`src/rtl/sram_arbiter.sv`:
```
// Shared base-SRAM arbiter: MEM has strict priority over IF, one FSM sequences
// multi-cycle reads and writes, and every SRAM strobe, ack and read-data output is registered.
module sram_arbiter #(
   parameter int WAIT_CYCLES = 2,
   parameter int SRAM_AW     = 20
) (
   input  logic               clk,
   input  logic               rst,
   input  logic               if_req,
   input  logic [31:0]        if_addr,
   output logic [31:0]        if_rdata,
   output logic               if_ack,
   input  logic               mem_req,
   input  logic               mem_we,
   input  logic [3:0]         mem_be,
   input  logic [31:0]        mem_addr,
   input  logic [31:0]        mem_wdata,
   output logic [31:0]        mem_rdata,
   output logic               mem_ack,
   output logic               stall_if,
   output logic               stall_mem,
   output logic               busy,
   output logic [SRAM_AW-1:0] sram_addr,
   output logic [31:0]        sram_wdata,
   input  logic [31:0]        sram_rdata,
   output logic               sram_data_oe,
   output logic               sram_ce_n,
   output logic               sram_oe_n,
   output logic               sram_we_n,
   output logic [3:0]         sram_be_n
);

   localparam int CW = (WAIT_CYCLES > 1) ? $clog2(WAIT_CYCLES) : 1;
   localparam logic [CW-1:0] CNT_INIT = CW'(WAIT_CYCLES - 1);

   typedef enum logic [1:0] {
      IDLE    = 2'd0,
      ACCESS  = 2'd1,
      RECOVER = 2'd2,
      DONE    = 2'd3
   } state_t;

   state_t             state_q, state_d;
   logic [CW-1:0]      cnt_q, cnt_d;
   logic               we_q, we_d;
   logic               gnt_mem_q, gnt_mem_d;
   logic [SRAM_AW-1:0] addr_q, addr_d;
   logic [31:0]        wdata_q, wdata_d;
   logic               ce_n_q, ce_n_d;
   logic               oe_n_q, oe_n_d;
   logic               we_n_q, we_n_d;
   logic [3:0]         be_n_q, be_n_d;
   logic               data_oe_q, data_oe_d;
   logic               if_ack_q, if_ack_d;
   logic               mem_ack_q, mem_ack_d;
   logic [31:0]        if_rdata_q, if_rdata_d;
   logic [31:0]        mem_rdata_q, mem_rdata_d;

   // Grant selection: MEM wins whenever it is requesting, IF is always a read.
   logic        gnt_mem;
   logic        gnt_we;
   logic [31:0] gnt_addr;
   logic        unused_addr_bits;

   assign gnt_mem  = mem_req;
   assign gnt_we   = mem_req & mem_we;
   assign gnt_addr = mem_req ? mem_addr : if_addr;
   assign unused_addr_bits = ^{if_addr, mem_addr};

   always_comb begin
      state_d     = state_q;
      cnt_d       = cnt_q;
      we_d        = we_q;
      gnt_mem_d   = gnt_mem_q;
      addr_d      = addr_q;
      wdata_d     = wdata_q;
      ce_n_d      = ce_n_q;
      oe_n_d      = oe_n_q;
      we_n_d      = we_n_q;
      be_n_d      = be_n_q;
      data_oe_d   = data_oe_q;
      if_ack_d    = 1'b0;
      mem_ack_d   = 1'b0;
      if_rdata_d  = if_rdata_q;
      mem_rdata_d = mem_rdata_q;

      case (state_q)
         IDLE: begin
            if (mem_req || if_req) begin
               state_d   = ACCESS;
               cnt_d     = CNT_INIT;
               gnt_mem_d = gnt_mem;
               we_d      = gnt_we;
               addr_d    = gnt_addr[SRAM_AW+1:2];
               ce_n_d    = 1'b0;
               if (gnt_we) begin
                  oe_n_d    = 1'b1;
                  we_n_d    = 1'b0;
                  be_n_d    = ~mem_be;
                  data_oe_d = 1'b1;
                  wdata_d   = mem_wdata;
               end else begin
                  oe_n_d    = 1'b0;
                  we_n_d    = 1'b1;
                  be_n_d    = 4'h0;
                  data_oe_d = 1'b0;
               end
            end
         end

         ACCESS: begin
            if (cnt_q == '0) begin
               if (we_q) begin
                  // Release WE but keep CE, address, data and byte lanes driven for hold time.
                  state_d = RECOVER;
                  we_n_d  = 1'b1;
               end else begin
                  state_d   = DONE;
                  ce_n_d    = 1'b1;
                  oe_n_d    = 1'b1;
                  be_n_d    = 4'hF;
                  data_oe_d = 1'b0;
                  if (gnt_mem_q) begin
                     mem_rdata_d = sram_rdata;
                     mem_ack_d   = 1'b1;
                  end else begin
                     if_rdata_d = sram_rdata;
                     if_ack_d   = 1'b1;
                  end
               end
            end else begin
               cnt_d = cnt_q - 1'b1;
            end
         end

         RECOVER: begin
            state_d   = DONE;
            ce_n_d    = 1'b1;
            oe_n_d    = 1'b1;
            we_n_d    = 1'b1;
            be_n_d    = 4'hF;
            data_oe_d = 1'b0;
            mem_ack_d = gnt_mem_q;
            if_ack_d  = ~gnt_mem_q;
         end

         DONE: begin
            state_d = IDLE;
         end

         default: begin
            state_d = IDLE;
         end
      endcase
   end

   always_ff @(posedge clk or negedge rst) begin
      if (!rst) begin
         state_q     <= IDLE;
         cnt_q       <= '0;
         we_q        <= 1'b0;
         gnt_mem_q   <= 1'b0;
         addr_q      <= '0;
         wdata_q     <= '0;
         ce_n_q      <= 1'b1;
         oe_n_q      <= 1'b1;
         we_n_q      <= 1'b1;
         be_n_q      <= 4'hF;
         data_oe_q   <= 1'b0;
         if_ack_q    <= 1'b0;
         mem_ack_q   <= 1'b0;
         if_rdata_q  <= '0;
         mem_rdata_q <= '0;
      end else begin
         state_q     <= state_d;
         cnt_q       <= cnt_d;
         we_q        <= we_d;
         gnt_mem_q   <= gnt_mem_d;
         addr_q      <= addr_d;
         wdata_q     <= wdata_d;
         ce_n_q      <= ce_n_d;
         oe_n_q      <= oe_n_d;
         we_n_q      <= we_n_d;
         be_n_q      <= be_n_d;
         data_oe_q   <= data_oe_d;
         if_ack_q    <= if_ack_d;
         mem_ack_q   <= mem_ack_d;
         if_rdata_q  <= if_rdata_d;
         mem_rdata_q <= mem_rdata_d;
      end
   end

   assign if_rdata     = if_rdata_q;
   assign if_ack       = if_ack_q;
   assign mem_rdata    = mem_rdata_q;
   assign mem_ack      = mem_ack_q;
   assign busy         = (state_q != IDLE);
   assign sram_addr    = addr_q;
   assign sram_wdata   = wdata_q;
   assign sram_data_oe = data_oe_q;
   assign sram_ce_n    = ce_n_q;
   assign sram_oe_n    = oe_n_q;
   assign sram_we_n    = we_n_q;
   assign sram_be_n    = be_n_q;

   // Stalls are combinational so the pipeline releases in the same cycle the ack arrives.
   assign stall_if  = if_req & ~if_ack_q;
   assign stall_mem = mem_req & ~mem_ack_q;

endmodule

```
`config.mk`:
```
export PLATFORM = ihp-sg13g2
export DESIGN_NAME = sram_arbiter
export DESIGN_NICKNAME = d
export VERILOG_FILES = /design/src/rtl/sram_arbiter.sv
export SDC_FILE = /design/constraint.sdc
export NUM_CORES = 1
export LEC_CHECK = 0
export ABC_CLOCK_PERIOD_IN_PS = 1600
export BUFFER_PORTS_ARGS = -buffer_cell sg13g2_buf_2
export CAP_MARGIN = 20
export CELL_PAD_IN_SITES_DETAIL_PLACEMENT = 0
export CELL_PAD_IN_SITES_GLOBAL_PLACEMENT = 1
export CORE_MARGIN = 35
export CORE_UTILIZATION = 31
export CTS_BUF_LIST = sg13g2_buf_4
export DETAILED_ROUTE_END_ITERATION = 10
export PLACE_DENSITY_LB_ADDON = 0.05
export SLEW_MARGIN = 20
export SYNTH_ARGS = -nofsm -noshare
export SYNTH_HDL_FRONTEND = slang
export SYNTH_SLANG_ARGS = --single-unit
```
`constraint.sdc`:
```
create_clock -name clk -period 1.6 [get_ports clk]
set_input_delay 0.08 -clock clk [delete_from_list [all_inputs] [get_ports clk]]
set_output_delay 0.08 -clock clk [all_outputs]
set_load 0.01 [all_outputs]
```
`ihp-sg13g2_excerpts/config.mk`:
```
# From ihp-sg13g2/config.mk (excerpt)
# The design's config.mk overrides what is set with ?=.
export DONT_USE_CELLS += \
sg13g2_lgcp_1 \
sg13g2_sighold \
sg13g2_slgcp_1 \
sg13g2_dfrbp_2
export IO_PLACER_V ?= Metal2
export IO_PLACER_H ?= Metal3
export CORE_MARGIN ?= 17.5
export PLACE_DENSITY ?= 0.65
export MIN_ROUTING_LAYER    ?= Metal2
export MAX_ROUTING_LAYER    ?= Metal5
```
`ihp-sg13g2_excerpts/tech.lef`:
```
# From ihp-sg13g2/lef/sg13g2_tech.lef (excerpt)
LAYER Metal1
  TYPE ROUTING ;
  DIRECTION HORIZONTAL ;
  PITCH 0.42 ;
  WIDTH 0.16 ;
END Metal1
LAYER Metal2
  TYPE ROUTING ;
  DIRECTION VERTICAL ;
  PITCH 0.48 ;
  WIDTH 0.20 ;
END Metal2
LAYER Metal3
  TYPE ROUTING ;
  DIRECTION HORIZONTAL ;
  PITCH 0.42 ;
  WIDTH 0.20 ;
END Metal3
LAYER Metal4
  TYPE ROUTING ;
  DIRECTION VERTICAL ;
  PITCH 0.48 ;
  WIDTH 0.20 ;
END Metal4
LAYER Metal5
  TYPE ROUTING ;
  DIRECTION HORIZONTAL ;
  PITCH 0.42 ;
  WIDTH 0.20 ;
END Metal5
# From ihp-sg13g2/lef/sg13g2_stdcell.lef (excerpt)
SITE CoreSite
  CLASS CORE ;
  SIZE 0.48 BY 3.78 ;
END CoreSite
```
`ihp-sg13g2_excerpts/setRC.tcl`:
```
# From ihp-sg13g2/setRC.tcl (excerpt)
# Resistance in kohm and capacitance in pF, per um of wire. Final timing uses extracted values instead.
set_layer_rc -layer Metal2 -resistance 2.53519E-03 -capacitance 1.69121E-04
set_layer_rc -layer Metal3 -resistance 1.54329E-03 -capacitance 1.82832E-04
set_layer_rc -layer Metal4 -resistance 6.31424E-04 -capacitance 1.66454E-04
set_layer_rc -layer Metal5 -resistance 6.84051E-04 -capacitance 8.57431E-05
set_wire_rc -signal -resistance 2.07259E-03 -capacitance 1.73072E-04
set_wire_rc -clock -resistance 2.48603E-03 -capacitance 1.44812E-04
```
`ihp-sg13g2_excerpts/cells.lib`:
```
/* Excerpt of the cell library that the flow read, with its values unchanged. Cells: for some kinds
   of gate, the type with the most total area after synthesis of run 1. Some cells of the worst
   setup path after layout of run 1 are included. Some of that path's arcs have their delay table,
   with only the index points near the path's slews and loads. Of an arc's conditions, only those
   that set its delay on the path are kept. Everything else is left out. */
/* ihp-sg13g2/lib/sg13g2_stdcell_typ_1p20V_25C.lib */
library (sg13g2_stdcell_typ_1p20V_25C) {
  delay_model : table_lookup;
  capacitive_load_unit (1,pf);
  leakage_power_unit : "1pW";
  time_unit : "1ns";
  voltage_unit : "1V";
  nom_temperature : 25;
  nom_voltage : 1.2;
  operating_conditions (sg13g2_stdcell_typ_1p20V_25C) {
    process : 1;
    temperature : 25;
    voltage : 1.2;
  }
  lu_table_template (TIMING_DELAY_7x7ds1) {
    variable_1 : input_net_transition;
    variable_2 : total_output_net_capacitance;
  }
  cell (sg13g2_buf_2) {
    area : 9.072;
    pin (X) {
      direction : "output";
      function : "A";
      max_capacitance : 0.6;
      timing () {
        related_pin : "A";
        timing_sense : positive_unate;
        timing_type : combinational;
        cell_rise (TIMING_DELAY_7x7ds1) {
          index_1 ("0.0186, 0.0966, 0.174");
          index_2 ("0.001, 0.0468, 0.078");
          values ( \
            "0.0560683, 0.126202, 0.169967", \
            "0.0935084, 0.164723, 0.20844", \
            "0.117733, 0.190429, 0.234213" \
          );
        }
      }
    }
    pin (A) {
      direction : "input";
      capacitance : 0.00261926;
    }
  }
  cell (sg13g2_buf_8) {
    area : 23.5872;
    cell_leakage_power : 692.69;
    pin (X) {
      direction : "output";
      function : "A";
      max_capacitance : 2.4;
    }
    pin (A) {
      direction : "input";
      capacitance : 0.00856578;
    }
  }
  cell (sg13g2_dfrbpq_1) {
    area : 48.9888;
    cell_leakage_power : 510.516;
    pin (Q) {
      direction : "output";
      function : "IQ";
      max_capacitance : 0.3;
    }
    pin (CLK) {
      direction : "input";
      capacitance : 0.00276968;
    }
    pin (D) {
      direction : "input";
      capacitance : 0.00141962;
    }
    pin (RESET_B) {
      direction : "input";
      capacitance : 0.00508666;
    }
    ff (IQ,IQN) {
      clear : "RESET_B'";
      clocked_on : "CLK";
      next_state : "D";
    }
  }
  cell (sg13g2_dlygate4sd3_1) {
    area : 16.3296;
    pin (X) {
      direction : "output";
      function : "A";
      max_capacitance : 0.3;
      timing () {
        related_pin : "A";
        timing_sense : positive_unate;
        timing_type : combinational;
        cell_rise (TIMING_DELAY_7x7ds1) {
          index_1 ("0.0186, 0.0966, 0.174");
          index_2 ("0.001, 0.0234");
          values ( \
            "0.345051, 0.422955", \
            "0.385669, 0.463611", \
            "0.415674, 0.493533" \
          );
        }
        cell_fall (TIMING_DELAY_7x7ds1) {
          index_1 ("0.0186, 0.0966");
          index_2 ("0.001, 0.0234, 0.039");
          values ( \
            "0.35893, 0.437052, 0.476526", \
            "0.402075, 0.480173, 0.51913" \
          );
        }
      }
    }
    pin (A) {
      direction : "input";
      capacitance : 0.00150175;
    }
  }
  cell (sg13g2_mux2_1) {
    area : 18.144;
    cell_leakage_power : 246.339;
    pin (X) {
      direction : "output";
      function : "(!S*A0)+(S*A1)";
      max_capacitance : 0.3;
      timing () {
        related_pin : "A1";
        timing_sense : positive_unate;
        timing_type : combinational;
        cell_fall (TIMING_DELAY_7x7ds1) {
          index_1 ("0.0186, 0.0966, 0.174");
          index_2 ("0.001, 0.0234");
          values ( \
            "0.0969935, 0.171768", \
            "0.128675, 0.204437", \
            "0.152699, 0.230586" \
          );
        }
      }
      timing () {
        related_pin : "S";
        timing_sense : negative_unate;
        timing_type : combinational;
        when : "(A0 * !A1)";
        cell_fall (TIMING_DELAY_7x7ds1) {
          index_1 ("0.0966, 0.174");
          index_2 ("0.001, 0.0234");
          values ( \
            "0.171992, 0.237997", \
            "0.193266, 0.259153" \
          );
        }
      }
    }
    pin (A0) {
      direction : "input";
      capacitance : 0.00278055;
    }
    pin (A1) {
      direction : "input";
      capacitance : 0.00288461;
    }
    pin (S) {
      direction : "input";
      capacitance : 0.00505031;
    }
  }
}
```
== Word-level counts from Yosys, hierarchy flattened ==
Cells that the tools add are included.

* Word-level logic and storage cells: 81
* Flip-flop bits (word level): 131

* Multiplexer cells: 36
* Equality and inequality tests: 7
* Add/sub/neg operators: 1
* Reductions and logical operators: 13
* Bitwise logic cells: 9

{| class="wikitable"
|+ Operators by type and width
! kind !! number
|-
| 22-bit 2-to-1 mux || 1
|-
| 1-bit 2-to-1 mux || 20
|-
| 4-bit 2-to-1 mux || 4
|-
| 4-bit AND reduction || 4
|-
| 1-bit one-hot mux with 3 select lines || 4
|-
| 4-bit one-hot mux with 3 select lines || 1
|-
| 2-bit inequality test (second input constant) || 4
|-
| 2-bit one-hot mux with 4 select lines || 1
|-
| 1-bit one-hot mux with 2 select lines || 3
|-
| 2-bit AND reduction || 3
|-
| 1-bit NOT || 5
|-
| 2-bit == test (second input constant) || 2
|-
| 2-bit 2-to-1 mux || 2
|-
| 4-bit NOT || 1
|-
| 2-bit nonzero test || 2
|-
| 1-bit AND || 3
|-
| 3-bit AND reduction || 1
|-
| 3-bit nonzero test || 1
|-
| 2-bit by 1-bit == test with 1-bit output (second input constant) || 1
|-
| 2-bit logical NOT || 1
|-
| 1-bit logical OR || 1
|-
| 1-bit subtractor (second input constant) || 1
|}

== Depth between registers and ports, before layout ==
Gate-level depths: netlist of run 1.

* Depth after elaboration: 4
* Depth in mapped cells: 6
* Depth with buffers taken out: 3

== Worst setup path after synthesis of run 1 ==
OpenSTA, ideal clock, no wires.

* Path type: flip-flop to flip-flop
* From: register state_q[1]
* To: register if_rdata_q[0], in the netlist if_rdata[0]
* Clock period less this slack: 1.070 ns
* Slack: 0.530 ns
* Data arrival time: 0.948 ns
* Cell stages (with the launch flop): 6
* Setup time: 0.122 ns
* Path buffers: 2
* Path through: dfrbpq_1 buf_16 nand2b_2 nor3_2 buf_8 mux2_1

* Cells in the longest elaborated chain, start to end: 2

{| class="wikitable"
|+ Ends and longest elaborated chain
! element !! RTL line !! RTL
|-
| from (decl) || 43 || <nowiki>state_t state_q, state_d;</nowiki>
|-
| from (signal assigned) || 175 || <nowiki>state_q <= state_d;</nowiki>
|-
| 2-bit by 1-bit == test with 1-bit output || 87 || <nowiki>case (state_q)</nowiki>
|-
| 4-bit AND reduction (no source line) || - ||
|-
| to (signal assigned) || 188 || <nowiki>if_rdata_q <= if_rdata_d;</nowiki>
|-
| to (decl) || 56 || <nowiki>logic [31:0] if_rdata_q, if_rdata_d;</nowiki>
|}

Every way passes these cells.
A chain may end at the register's enable or synchronous reset.

== Worst setup path in the final report of run 1 ==
* From: input mem_req
* To: register addr_q[18], in the netlist sram_addr[18]

* Cells in the longest elaborated chain, start to end: 2

{| class="wikitable"
|+ Ends and longest elaborated chain
! element !! RTL line !! RTL
|-
| from (decl) || 13 || <nowiki>input logic mem_req,</nowiki>
|-
| 1-bit logical OR || 89 || <nowiki>if (mem_req || if_req) begin</nowiki>
|-
| 2-bit AND reduction (no source line) || - ||
|-
| to (signal assigned) || 179 || <nowiki>addr_q <= addr_d;</nowiki>
|-
| to (decl) || 47 || <nowiki>logic [SRAM_AW-1:0] addr_q, addr_d;</nowiki>
|}

Several ways; a longest one is shown, not always the timed one.

== Use of the excerpt's cells after synthesis of run 1 ==
{| class="wikitable"
|+ Cells by type
! cell !! number !! total area (µm²)
|-
| dfrbpq_1 || 131 || 6417.5
|-
| mux2_1 || 138 || 2503.9
|-
| buf_8 || 12 || 283.0
|-
| buf_2 || 2 || 18.1
|-
| types not in the excerpt (22) || 68 || 693.1
|-
| total || 351 || 9915.7
|}

== Cell delays on the worst setup path of the routed design of run 1 ==
Loads are pin plus wire capacitance. Wire resistance can move a delay away from a plain table lookup.

* Path type: input port to flip-flop
* Arrival at the input port: 0.0800 ns

{| class="wikitable"
|+ Arcs
! cell !! pins !! transitions !! input wire delay (ns) !! input slew (ns) !! load capacitance (pF) !! arc delay (ns) !! arrival at the output (ns)
|-
| dlygate4sd3_1 || A to X || rise to rise || 0.0002 || 0.0004 || 0.0060 || 0.3528 || 0.4330
|-
| buf_2 || A to X || rise to rise || 0.0001 || 0.0448 || 0.0346 || 0.1200 || 0.5530
|-
| buf_2 || A to X || rise to rise || 0.0003 || 0.0798 || 0.0529 || 0.1640 || 0.7173
|-
| buf_2 || A to X || rise to rise || 0.0012 || 0.1143 || 0.0488 || 0.1731 || 0.8916
|-
| buf_2 || A to X || rise to rise || 0.0008 || 0.1066 || 0.0473 || 0.1683 || 1.0608
|-
| mux2_1 || S to X || rise to fall || 0.0008 || 0.1034 || 0.0024 || 0.1781 || 1.2397
|-
| dlygate4sd3_1 || A to X || fall to fall || 0.0000 || 0.0334 || 0.0045 || 0.3793 || 1.6190
|-
| mux2_1 || A1 to X || fall to fall || 0.0000 || 0.0410 || 0.0032 || 0.1136 || 1.7327
|}

* Data arrival time: 1.7327 ns
* Required time: 1.8634 ns
* Slack: 0.1307 ns

==> flow_summary.json, run 1 <==
{
  "violations": "fanout limit",
  "drv_fanout": 1,
  "initial_core_util": 0.319,
  "cp_common_cell": "buf_2",
  "start_kind": "input port",
  "cts_max_level": 5,
  "r2r_end": "if_rdata[16]$_DFFE_PN0P_",
  "whs_ns": 0.0419,
  "vias_per_cell": 5.24,
  "syn_avg_cell_area_sq_um": 28.2,
  "root_buffer": "buf_4",
  "clock_sinks": 131,
  "slowest_delay_ns": 0.38,
  "synth_top_cells_by_count": "mux2_1, dfrbpq_1, buf_8",
  "grt_pass1_vias": 4694,
  "synth_most_common_cell": "mux2_1",
  "synth_ff_type": "dfrbpq_1",
  "coreArea_sq_mm": 0.0310,
  "ir_drop_mv": 7.08,
  "min_from": "mem_be[1]",
  "wl_metal3_mm": 13.5,
  "tapCellCount": 0,
  "portBuffers": 241,
  "hold_end": "sram_be_n[1]$_DFFE_PN1P_",
  "yosys-top-cells-area": "dfrbpq_1, mux2_1, buf_8, a21oi_1, and2_1",
  "vias": 4101,
  "cts_tree": "done",
  "numCtsBuffers": 49,
  "maxCapViolCount": 0,
  "final_antenna_net_count": 0,
  "dp_cells": 622,
  "layout-drive-gt1-share": 0.398,
  "r2r_cells": 4,
  "gr-usage-all-layers": 0.0581,
  "rrSetupSlack_ns": 0.28,
  "path_max_fanout": 8,
  "ys_warn_count": 1,
  "dieHeight_um": 249,
  "hp-class": "input port to flip-flop",
  "place_area_sq_mm": 0.0121,
  "instances_no_fill": 782,
  "dieArea_sq_mm": 0.0619,
  "grt_pass1_wl_mm": 38.6,
  "gr-total-overflow": 0,
  "post-route-util": 0.470,
  "antenna_found_initial": 0,
  "cp.required_ns": 1.86,
  "dpl.hpwl_mm": 22.4,
  "hold_viol_final": 0,
  "highest_layer": "Metal4",
  "finClkSkew_ns": 0.00738,
  "finalWeightedCongestion": 0.564,
  "synth_top_area_share": 0.647,
  "tightest_slew_ns": 0.353,
  "clkLatencyLatePin_ns": 0.39,
  "timing.rr.start": "state_q[1]$_DFFE_PN0P_",
  "synth.distinct_cells": 26,
  "drtIter0Drc": 157,
  "fin_crit_sh": 0.918,
  "status": "complete, but fails checks",
  "final_max_slew_viol_count": 0,
  "fmax_mhz": 681,
  "setup_viol": 0,
  "metal2_length_mm": 14.1,
  "rsz0062_at_grt": "false",
  "route.detailed.drc": 0,
  "fillerInstances": 1757,
  "std_cell_rows": 46,
  "maxSlewHeadroom": 0.859,
  "dieWidth_um": 249,
  "syn-cell-area_sq_mm": 0.00992,
  "critPathCaptureType": "flip-flop",
  "fin_setup_tns_ns": 0,
  "critPathSlowestCell": "dlygate4sd3_1",
  "crit_chain": "dlygate4sd3_1 > buf_2 > buf_2 > buf_2 > buf_2 > mux2_1 > dlygate4sd3_1 > mux2_1",
  "whs_path_depth": 4,
  "p_leak_uw": 1.15,
  "ys_seq_area_frac": 0.647,
  "cts_buffer_depth": 3,
  "nets": 918,
  "yosysTopAreaCell": "dfrbpq_1",
  "netlist_instances": 351,
  "drt_wl_total_mm": 27.9,
  "synthesis.nets": 488,
  "fin_area_sq_mm": 0.0146,
  "critPathBufInv": 6,
  "firstDrtPassIters": 4,
  "antennaDiodeCount": 0,
  "worstSetupPathType": "input port to flip-flop",
  "io_pins": 266,
  "path_delay_family": "buffers and inverters",
  "yosys_register_bits": 131,
  "fin_crit_ns": 1.47,
  "p_per_area_mw_per_mm2": 907,
  "clkSlewWorstSetupHoldPaths_ns": 0.04,
  "wl_per_cell_um": 35.7,
  "grt_max_degree": 17,
  "area_growth_pct": 47.3,
  "metal4_length_um": 283,
  "cts_setup_buffers": 0,
  "cp.arrival_ns": 1.73
}
[cell type report]
class | instances | area (sq um) | share of cell area
flip-flops and latches | 131 | 6420 | 0.439
clock buffers | 49 | 711 | 0.0487
multi-input cells | 191 | 3060 | 0.210
inverters | 11 | 59.9 | 0.00410
repair buffers | 397 | 4340 | 0.297
clock inverters | 3 | 16.3 | 0.00112
[repair_timing]
item	4_1_cts	5_1_grt
hold buffers	106	2
resized for setup	0	1
endpoints found under the hold margin	117	2
setup endpoints to repair	0	1
[worst register-to-register path, stage by stage, from the launching register on]
cell and delay [ns]:
dfrbpq_1 0.25, nand2b_2 0.19, nor3_2 0.33, buf_2 0.25
mux2_1 0.19
[kinds of logic after synthesis]
logic type,after synthesis,share of synthesized area
buf+inv,29,0.0439
flops,131,0.647
xor+xnor,1,0.00146
mux,140,0.257
compound gates,20,0.0198
simple gates,30,0.0311
[metal layers]
metal / GRT usage / up-vias
Metal5: 0 / -
Metal4: 0.00110 / 0
Metal3: 0.102 / 25
Metal2: 0.132 / 1876
Metal1: - / 2200
[placed cells by master, fill, tap and decap left out]
cell type,count
nor2b_2,3
xnor2_1,1
buf_2,251
nor2b_1,2
nor3_2,1
nand3b_1,4
dlygate4sd3_1,108
o21ai_1,7
buf_4,52
nand2b_2,1
nand2_1,2
dfrbpq_1,131
and2_1,7
or3_2,1
mux2_1,138
nand2b_1,3
nor4_1,1
or2_1,1
nand3_1,1
mux2_2,2
a21oi_1,9
a21o_1,4
inv_1,14
buf_1,35
nor2_1,3
[stage by stage]
stage	worst slack (ns)	power [uW]
after floorplan	0.530	9380
after global placement	0.251	11200
after detailed placement	0.226	11300
after CTS	0.0585	13500
after global routing	0.108	14000
final	0.131	13300
[power by group]
part	switching (uW)	internal (uW)	total (uW)
registers	530	6690	7220
logic	1760	2320	4080
clock network	835	1120	1960
[worst max path at each step]
stage | endpoint | start | slack, ns | cells after the start
finish | sram_addr[18]$_DFFE_PN0P_ | mem_req | 0.13 | 8
global placement | if_rdata[28]$_DFFE_PN0P_ | state_q[1]$_DFFE_PN0P_ | 0.25 | 4
global route | sram_addr[1]$_DFFE_PN0P_ | mem_req | 0.11 | 8
CTS | sram_addr[2]$_DFFE_PN0P_ | mem_req | 0.06 | 8
floorplan | if_rdata[0]$_DFFE_PN0P_ | state_q[1]$_DFFE_PN0P_ | 0.53 | 5
detailed placement | if_rdata[2]$_DFFE_PN0P_ | state_q[1]$_DFFE_PN0P_ | 0.23 | 4
[registers in the layout (all words and copies together), names as in the netlist]
signal,cells
cnt_q,1
gnt_mem_q,1
if_ack,1
if_rdata,32
mem_ack,1
mem_rdata,32
sram_addr,20
sram_be_n,4
sram_ce_n,1
sram_data_oe,1
sram_oe_n,1
sram_wdata,32
sram_we_n,1
state_q,2
we_q,1
Note: power is estimated with default switching activity, not from simulation.
==> run 2, diff against run 1 <==
CELL_PAD_IN_SITES_DETAIL_PLACEMENT = 1   (was 0)
RECOVER_POWER = 100   (was unset)
==> flow_summary.json, run 2 (synthesized netlist as in run 1, its figures left out) <==
{
  "final_common_cell": "buf_1",
  "cts_max_level": 5,
  "cp.required_ns": 1.88,
  "drt_wl_total_mm": 29.1,
  "coreArea_sq_mm": 0.0310,
  "status": "complete, but fails checks",
  "rsz0062_at_grt": "false",
  "cts_tree": "done",
  "start_kind": "input port",
  "io_pins": 266,
  "maxCapViolCount": 0,
  "fin_setup_tns_ns": 0,
  "gr-usage-all-layers": 0.0612,
  "vias": 4232,
  "fin_ws_ns": 0.115,
  "route.detailed.drc": 0,
  "setup_viol": 0,
  "nets": 918,
  "clkLatencyLatePin_ns": 0.39,
  "metal2_length_mm": 15.1,
  "cts_buffer_depth": 3,
  "post-route-util": 0.462,
  "dieArea_sq_mm": 0.0619,
  "dieWidth_um": 249,
  "fin_crit_sh": 0.928,
  "fin_crit_ns": 1.48,
  "metal4_length_um": 229,
  "tapCellCount": 0,
  "area_growth_pct": 44.5,
  "worstSetupPathType": "input port to flip-flop",
  "antenna_found_initial": 0,
  "drtIter0Drc": 162,
  "final_antenna_net_count": 0,
  "critPathCaptureType": "flip-flop",
  "grt_pass1_wl_mm": 40.9,
  "grt_pass1_vias": 4858,
  "dieHeight_um": 249,
  "cp.arrival_ns": 1.76,
  "p_leak_uw": 1.10,
  "fillerInstances": 1996,
  "antennaDiodeCount": 0,
  "wl_metal3_mm": 13.8,
  "place_area_sq_mm": 0.0121,
  "final_max_slew_viol_count": 0,
  "drv_fanout": 1,
  "power.total_uw": 13000,
  "gr-total-overflow": 0,
  "vias_per_cell": 5.41,
  "p_per_area_mw_per_mm2": 904,
  "fmax_mhz": 673,
  "dpl.hpwl_mm": 23.3,
  "root_buffer": "buf_4",
  "post-place-ws_ns": 0.222,
  "std_cell_rows": 46,
  "tightest_slew_ns": 0.372,
  "wl_per_cell_um": 37.3,
  "clock_sinks": 131,
  "layout_common_cells": "buf_1, mux2_1, dfrbpq_1, buf_2, dlygate4sd3_1",
  "hp-class": "input port to flip-flop",
  "initial_core_util": 0.319,
  "clkSlewWorstSetupHoldPaths_ns": 0.04,
  "finalWeightedCongestion": 0.564,
  "maxSlewHeadroom": 0.852,
  "portBuffers": 241,
  "firstDrtPassIters": 4,
  "path_max_fanout": 8,
  "hold_viol_final": 0,
  "cts_setup_buffers": 0,
  "grt_max_degree": 17,
  "fin_area_sq_mm": 0.0143,
  "finClkSkew_ns": 0.00637,
  "violations": "fanout limit",
  "highest_layer": "Metal4",
  "ir_drop_mv": 6.96,
  "numCtsBuffers": 49,
  "layout-drive-gt1-share": 0.220
}
==> run 2: cell types whose count changed in the layout (fill, tap and decap cells not counted) <==
cell      before  now
buf_2        251  118
buf_4         52   49
nand2b_1       3    4
buf_1         35  171
nor2b_1        2    4
nand2b_2       1    0
nor2b_2        3    1
==> run 2: layout make-up <==
class / count / area, sq um / area share
sequential: 131 / 6420 / 0.448
multi-input combinational: 191 / 3050 / 0.213
timing repair buffer: 397 / 4080 / 0.284
clock inverter: 3 / 16.3 / 0.00114
inverter: 11 / 59.9 / 0.00418
clock buffer: 49 / 711 / 0.0496
==> run 2: power by group <==
part / internal (uW) / switching (uW)
clock network: 1120 / 868
logic: 1990 / 1780
registers: 6690 / 514
total: 9790 / 3160
==> run 2: critical path, cell delays in order <==
cell           delay [ns]
dlygate4sd3_1        0.37
buf_2                0.13
buf_2                0.16
buf_2                0.17
buf_2                0.17
mux2_1               0.18
dlygate4sd3_1        0.38
mux2_1               0.11
==> run 2: final timing paths <==
check | slack [ns] | cells past startpoint | to | from
worst max-delay path | 0.12 | 8 | sram_addr[4]$_DFFE_PN0P_ | mem_req
worst min-delay path | 0.04 | 4 | sram_be_n[1]$_DFFE_PN1P_ | mem_be[1]
worst max register to register | 0.24 | 4 | sram_wdata[1]$_DFFE_PN0P_ | state_q[1]$_DFFE_PN0P_
worst min register to register | 0.31 | 2 | sram_we_n$_DFFE_PN1P_ | sram_we_n$_DFFE_PN1P_
max in group asynchronous | 0.90 | 4 | if_rdata[28]$_DFFE_PN0P_ | rst
min in group asynchronous | 0.14 | 2 | sram_wdata[28]$_DFFE_PN0P_ | rst
==> run 2: metal layers <==
layer	vias up	track usage
Metal1	2204	-
Metal2	2009	0.145
Metal3	19	0.103
Metal4	0	0
Metal5	-	0
==> run 2: repair_timing <==
item,CTS,global route
resized for setup,0,1
hold buffers,106,2
endpoints found under the hold margin,117,2
setup endpoints to repair,0,6
==> run 2: stage by stage <==
step | std cells | hold WS [ns]
2_1_floorplan | 351 | 0.177
5_1_grt | 782 | 0.00819
4_1_cts | 780 | 0.0153
3_3_place_gp | 622 | 0.271
6_report | 782 | 0.0379
3_5_place_dp | 622 | 0.271
==> run 3, diff against run 2 <==
BUFFER_PORTS_ARGS = -buffer_cell sg13g2_buf_4   (was -buffer_cell sg13g2_buf_2)
==> flow_summary.json, run 3 (synthesized netlist as in run 1, its figures left out) <==
{
  "fin_area_sq_mm": 0.0149,
  "cts_max_level": 5,
  "vias_per_cell": 5.33,
  "cts_hold_buf": 106,
  "clkSlewWorstSetupHoldPaths_ns": 0.04,
  "finClkSkew_ns": 0.00970,
  "cp_common_cell": "buf_1",
  "dieWidth_um": 249,
  "critPathCaptureType": "flip-flop",
  "antennaDiodeCount": 0,
  "dieHeight_um": 249,
  "tightest_slew_ns": 0.386,
  "route.detailed.drc": 0,
  "violations": "fanout limit",
  "r2r_cells": 4,
  "numCtsBuffers": 49,
  "fmax_mhz": 704,
  "drt_wl_total_mm": 29.5,
  "cp.arrival_ns": 1.68,
  "cts_resized": 0,
  "dpl.hpwl_mm": 23.8,
  "fin_crit_sh": 0.888,
  "hold_viol_final": 0,
  "grt_pass1_wl_mm": 41.2,
  "io_pins": 266,
  "worstSetupPathType": "input port to flip-flop",
  "grt-busiest-layer": "Metal2",
  "rsz0062_at_grt": "false",
  "gr-usage-all-layers": 0.0616,
  "path_max_fanout": 7,
  "initial_core_util": 0.319,
  "final_common_cell": "buf_1",
  "cts_buffer_depth": 3,
  "clkLatencyLatePin_ns": 0.39,
  "place_area_sq_mm": 0.0134,
  "setup_viol": 0,
  "portBuffers": 241,
  "firstDrtPassIters": 4,
  "area_growth_pct": 50.5,
  "crit_chain": "dlygate4sd3_1 > buf_1 > buf_1 > buf_1 > mux2_1 > dlygate4sd3_1 > mux2_1",
  "ir_drop_mv": 6.57,
  "coreArea_sq_mm": 0.0310,
  "finalWeightedCongestion": 0.569,
  "grt_max_degree": 17,
  "fin_setup_tns_ns": 0,
  "p_leak_uw": 1.08,
  "cts_tree": "done",
  "slowest_delay_ns": 0.38,
  "p_per_area_mw_per_mm2": 876,
  "register_area_sq_mm": 0.00642,
  "final_max_slew_viol_count": 0,
  "drtIter0Drc": 111,
  "hp-class": "input port to flip-flop",
  "fillerInstances": 1936,
  "tapCellCount": 0,
  "grtUsagemetal4": 0,
  "layout-drive-gt1-share": 0.214,
  "clock_sinks": 131,
  "std_cell_rows": 46,
  "start_kind": "input port",
  "antenna_found_initial": 0,
  "layout_common_cells": "buf_1, buf_4, mux2_1, dfrbpq_1, dlygate4sd3_1",
  "maxCapViolCount": 0,
  "grt_pass1_vias": 4955,
  "cts_setup_buffers": 0,
  "fin_crit_ns": 1.42,
  "critPathSlowestCell": "dlygate4sd3_1",
  "metal2_usage": 0.144,
  "wl_per_cell_um": 37.8,
  "root_buffer": "buf_4",
  "nets": 917,
  "grt_use_metal3": 0.106,
  "final_antenna_net_count": 0,
  "whs_path_depth": 4,
  "status": "complete, but fails checks",
  "vias": 4164,
  "cp.required_ns": 1.86,
  "multiInputGateArea_sq_mm": 0.00306,
  "maxSlewHeadroom": 0.846,
  "gr-total-overflow": 0,
  "dieArea_sq_mm": 0.0619,
  "drv_fanout": 1
}
run 3: cell types whose count changed in the layout (fill, tap and decap cells not counted), sizes merged:
| cell | delta |
|---|---|
| dlygate4sd3 | -2 |
| dlygate4sd1 | +1 |
run 3: final timing paths:
path / from / endpoint / slack [ns]
max reg2reg: state_q[1]$_DFFE_PN0P_ / if_rdata[28]$_DFFE_PN0P_ / 0.21
max in group asynchronous: rst / sram_wdata[17]$_DFFE_PN0P_ / 0.97
max: mem_req / sram_addr[16]$_DFFE_PN0P_ / 0.18
min: mem_we / sram_be_n[0]$_DFFE_PN1P_ / 0.04
min in group asynchronous: rst / sram_addr[5]$_DFFE_PN0P_ / 0.26
min reg2reg: gnt_mem_q$_DFFE_PN0P_ / if_ack$_DFF_PN0_ / 0.31
run 3: cell type report:
cell class / instances / area share
sequential: 131 / 0.430
timing repair buffer: 396 / 0.313
multi-input combinational: 191 / 0.205
clock buffer: 49 / 0.0477
inverter: 11 / 0.00401
clock inverter: 3 / 0.00109
run 3: power by group:
group          internal (uW)  switching [uW]  total, uW
Combinational           2070            1820       3880
Clock                   1120             851       1970
Sequential              6690             525       7210
Total                   9870            3190      13100
run 3: metal layers:
metal	routed length, um	up-vias
Metal1	-	2200
Metal3	14000	12
Metal2	15500	1952
Metal4	65	0
Metal5	0	-
run 3: critical path: cells and delay by family:
family	cells	cell delay [ns]
buffers and inverters	5	1.28
muxes	2	0.32
run 3: through the flow:
| stage | utilization | setup slack [ns] | hold WS, ns | cells | total power [uW] |
|---|---|---|---|---|---|
| floorplan | - | 0.530 | 0.177 | 351 | 9380 |
| global placement | 0.432 | 0.270 | 0.275 | 623 | 12100 |
| detailed placement | 0.432 | 0.225 | 0.278 | 623 | 12100 |
| CTS | 0.512 | 0.190 | 0.0200 | 781 | 14300 |
| global route | 0.481 | 0.0973 | 0.00733 | 781 | 13800 |
| finish | 0.481 | 0.180 | 0.0395 | 781 | 13100 |
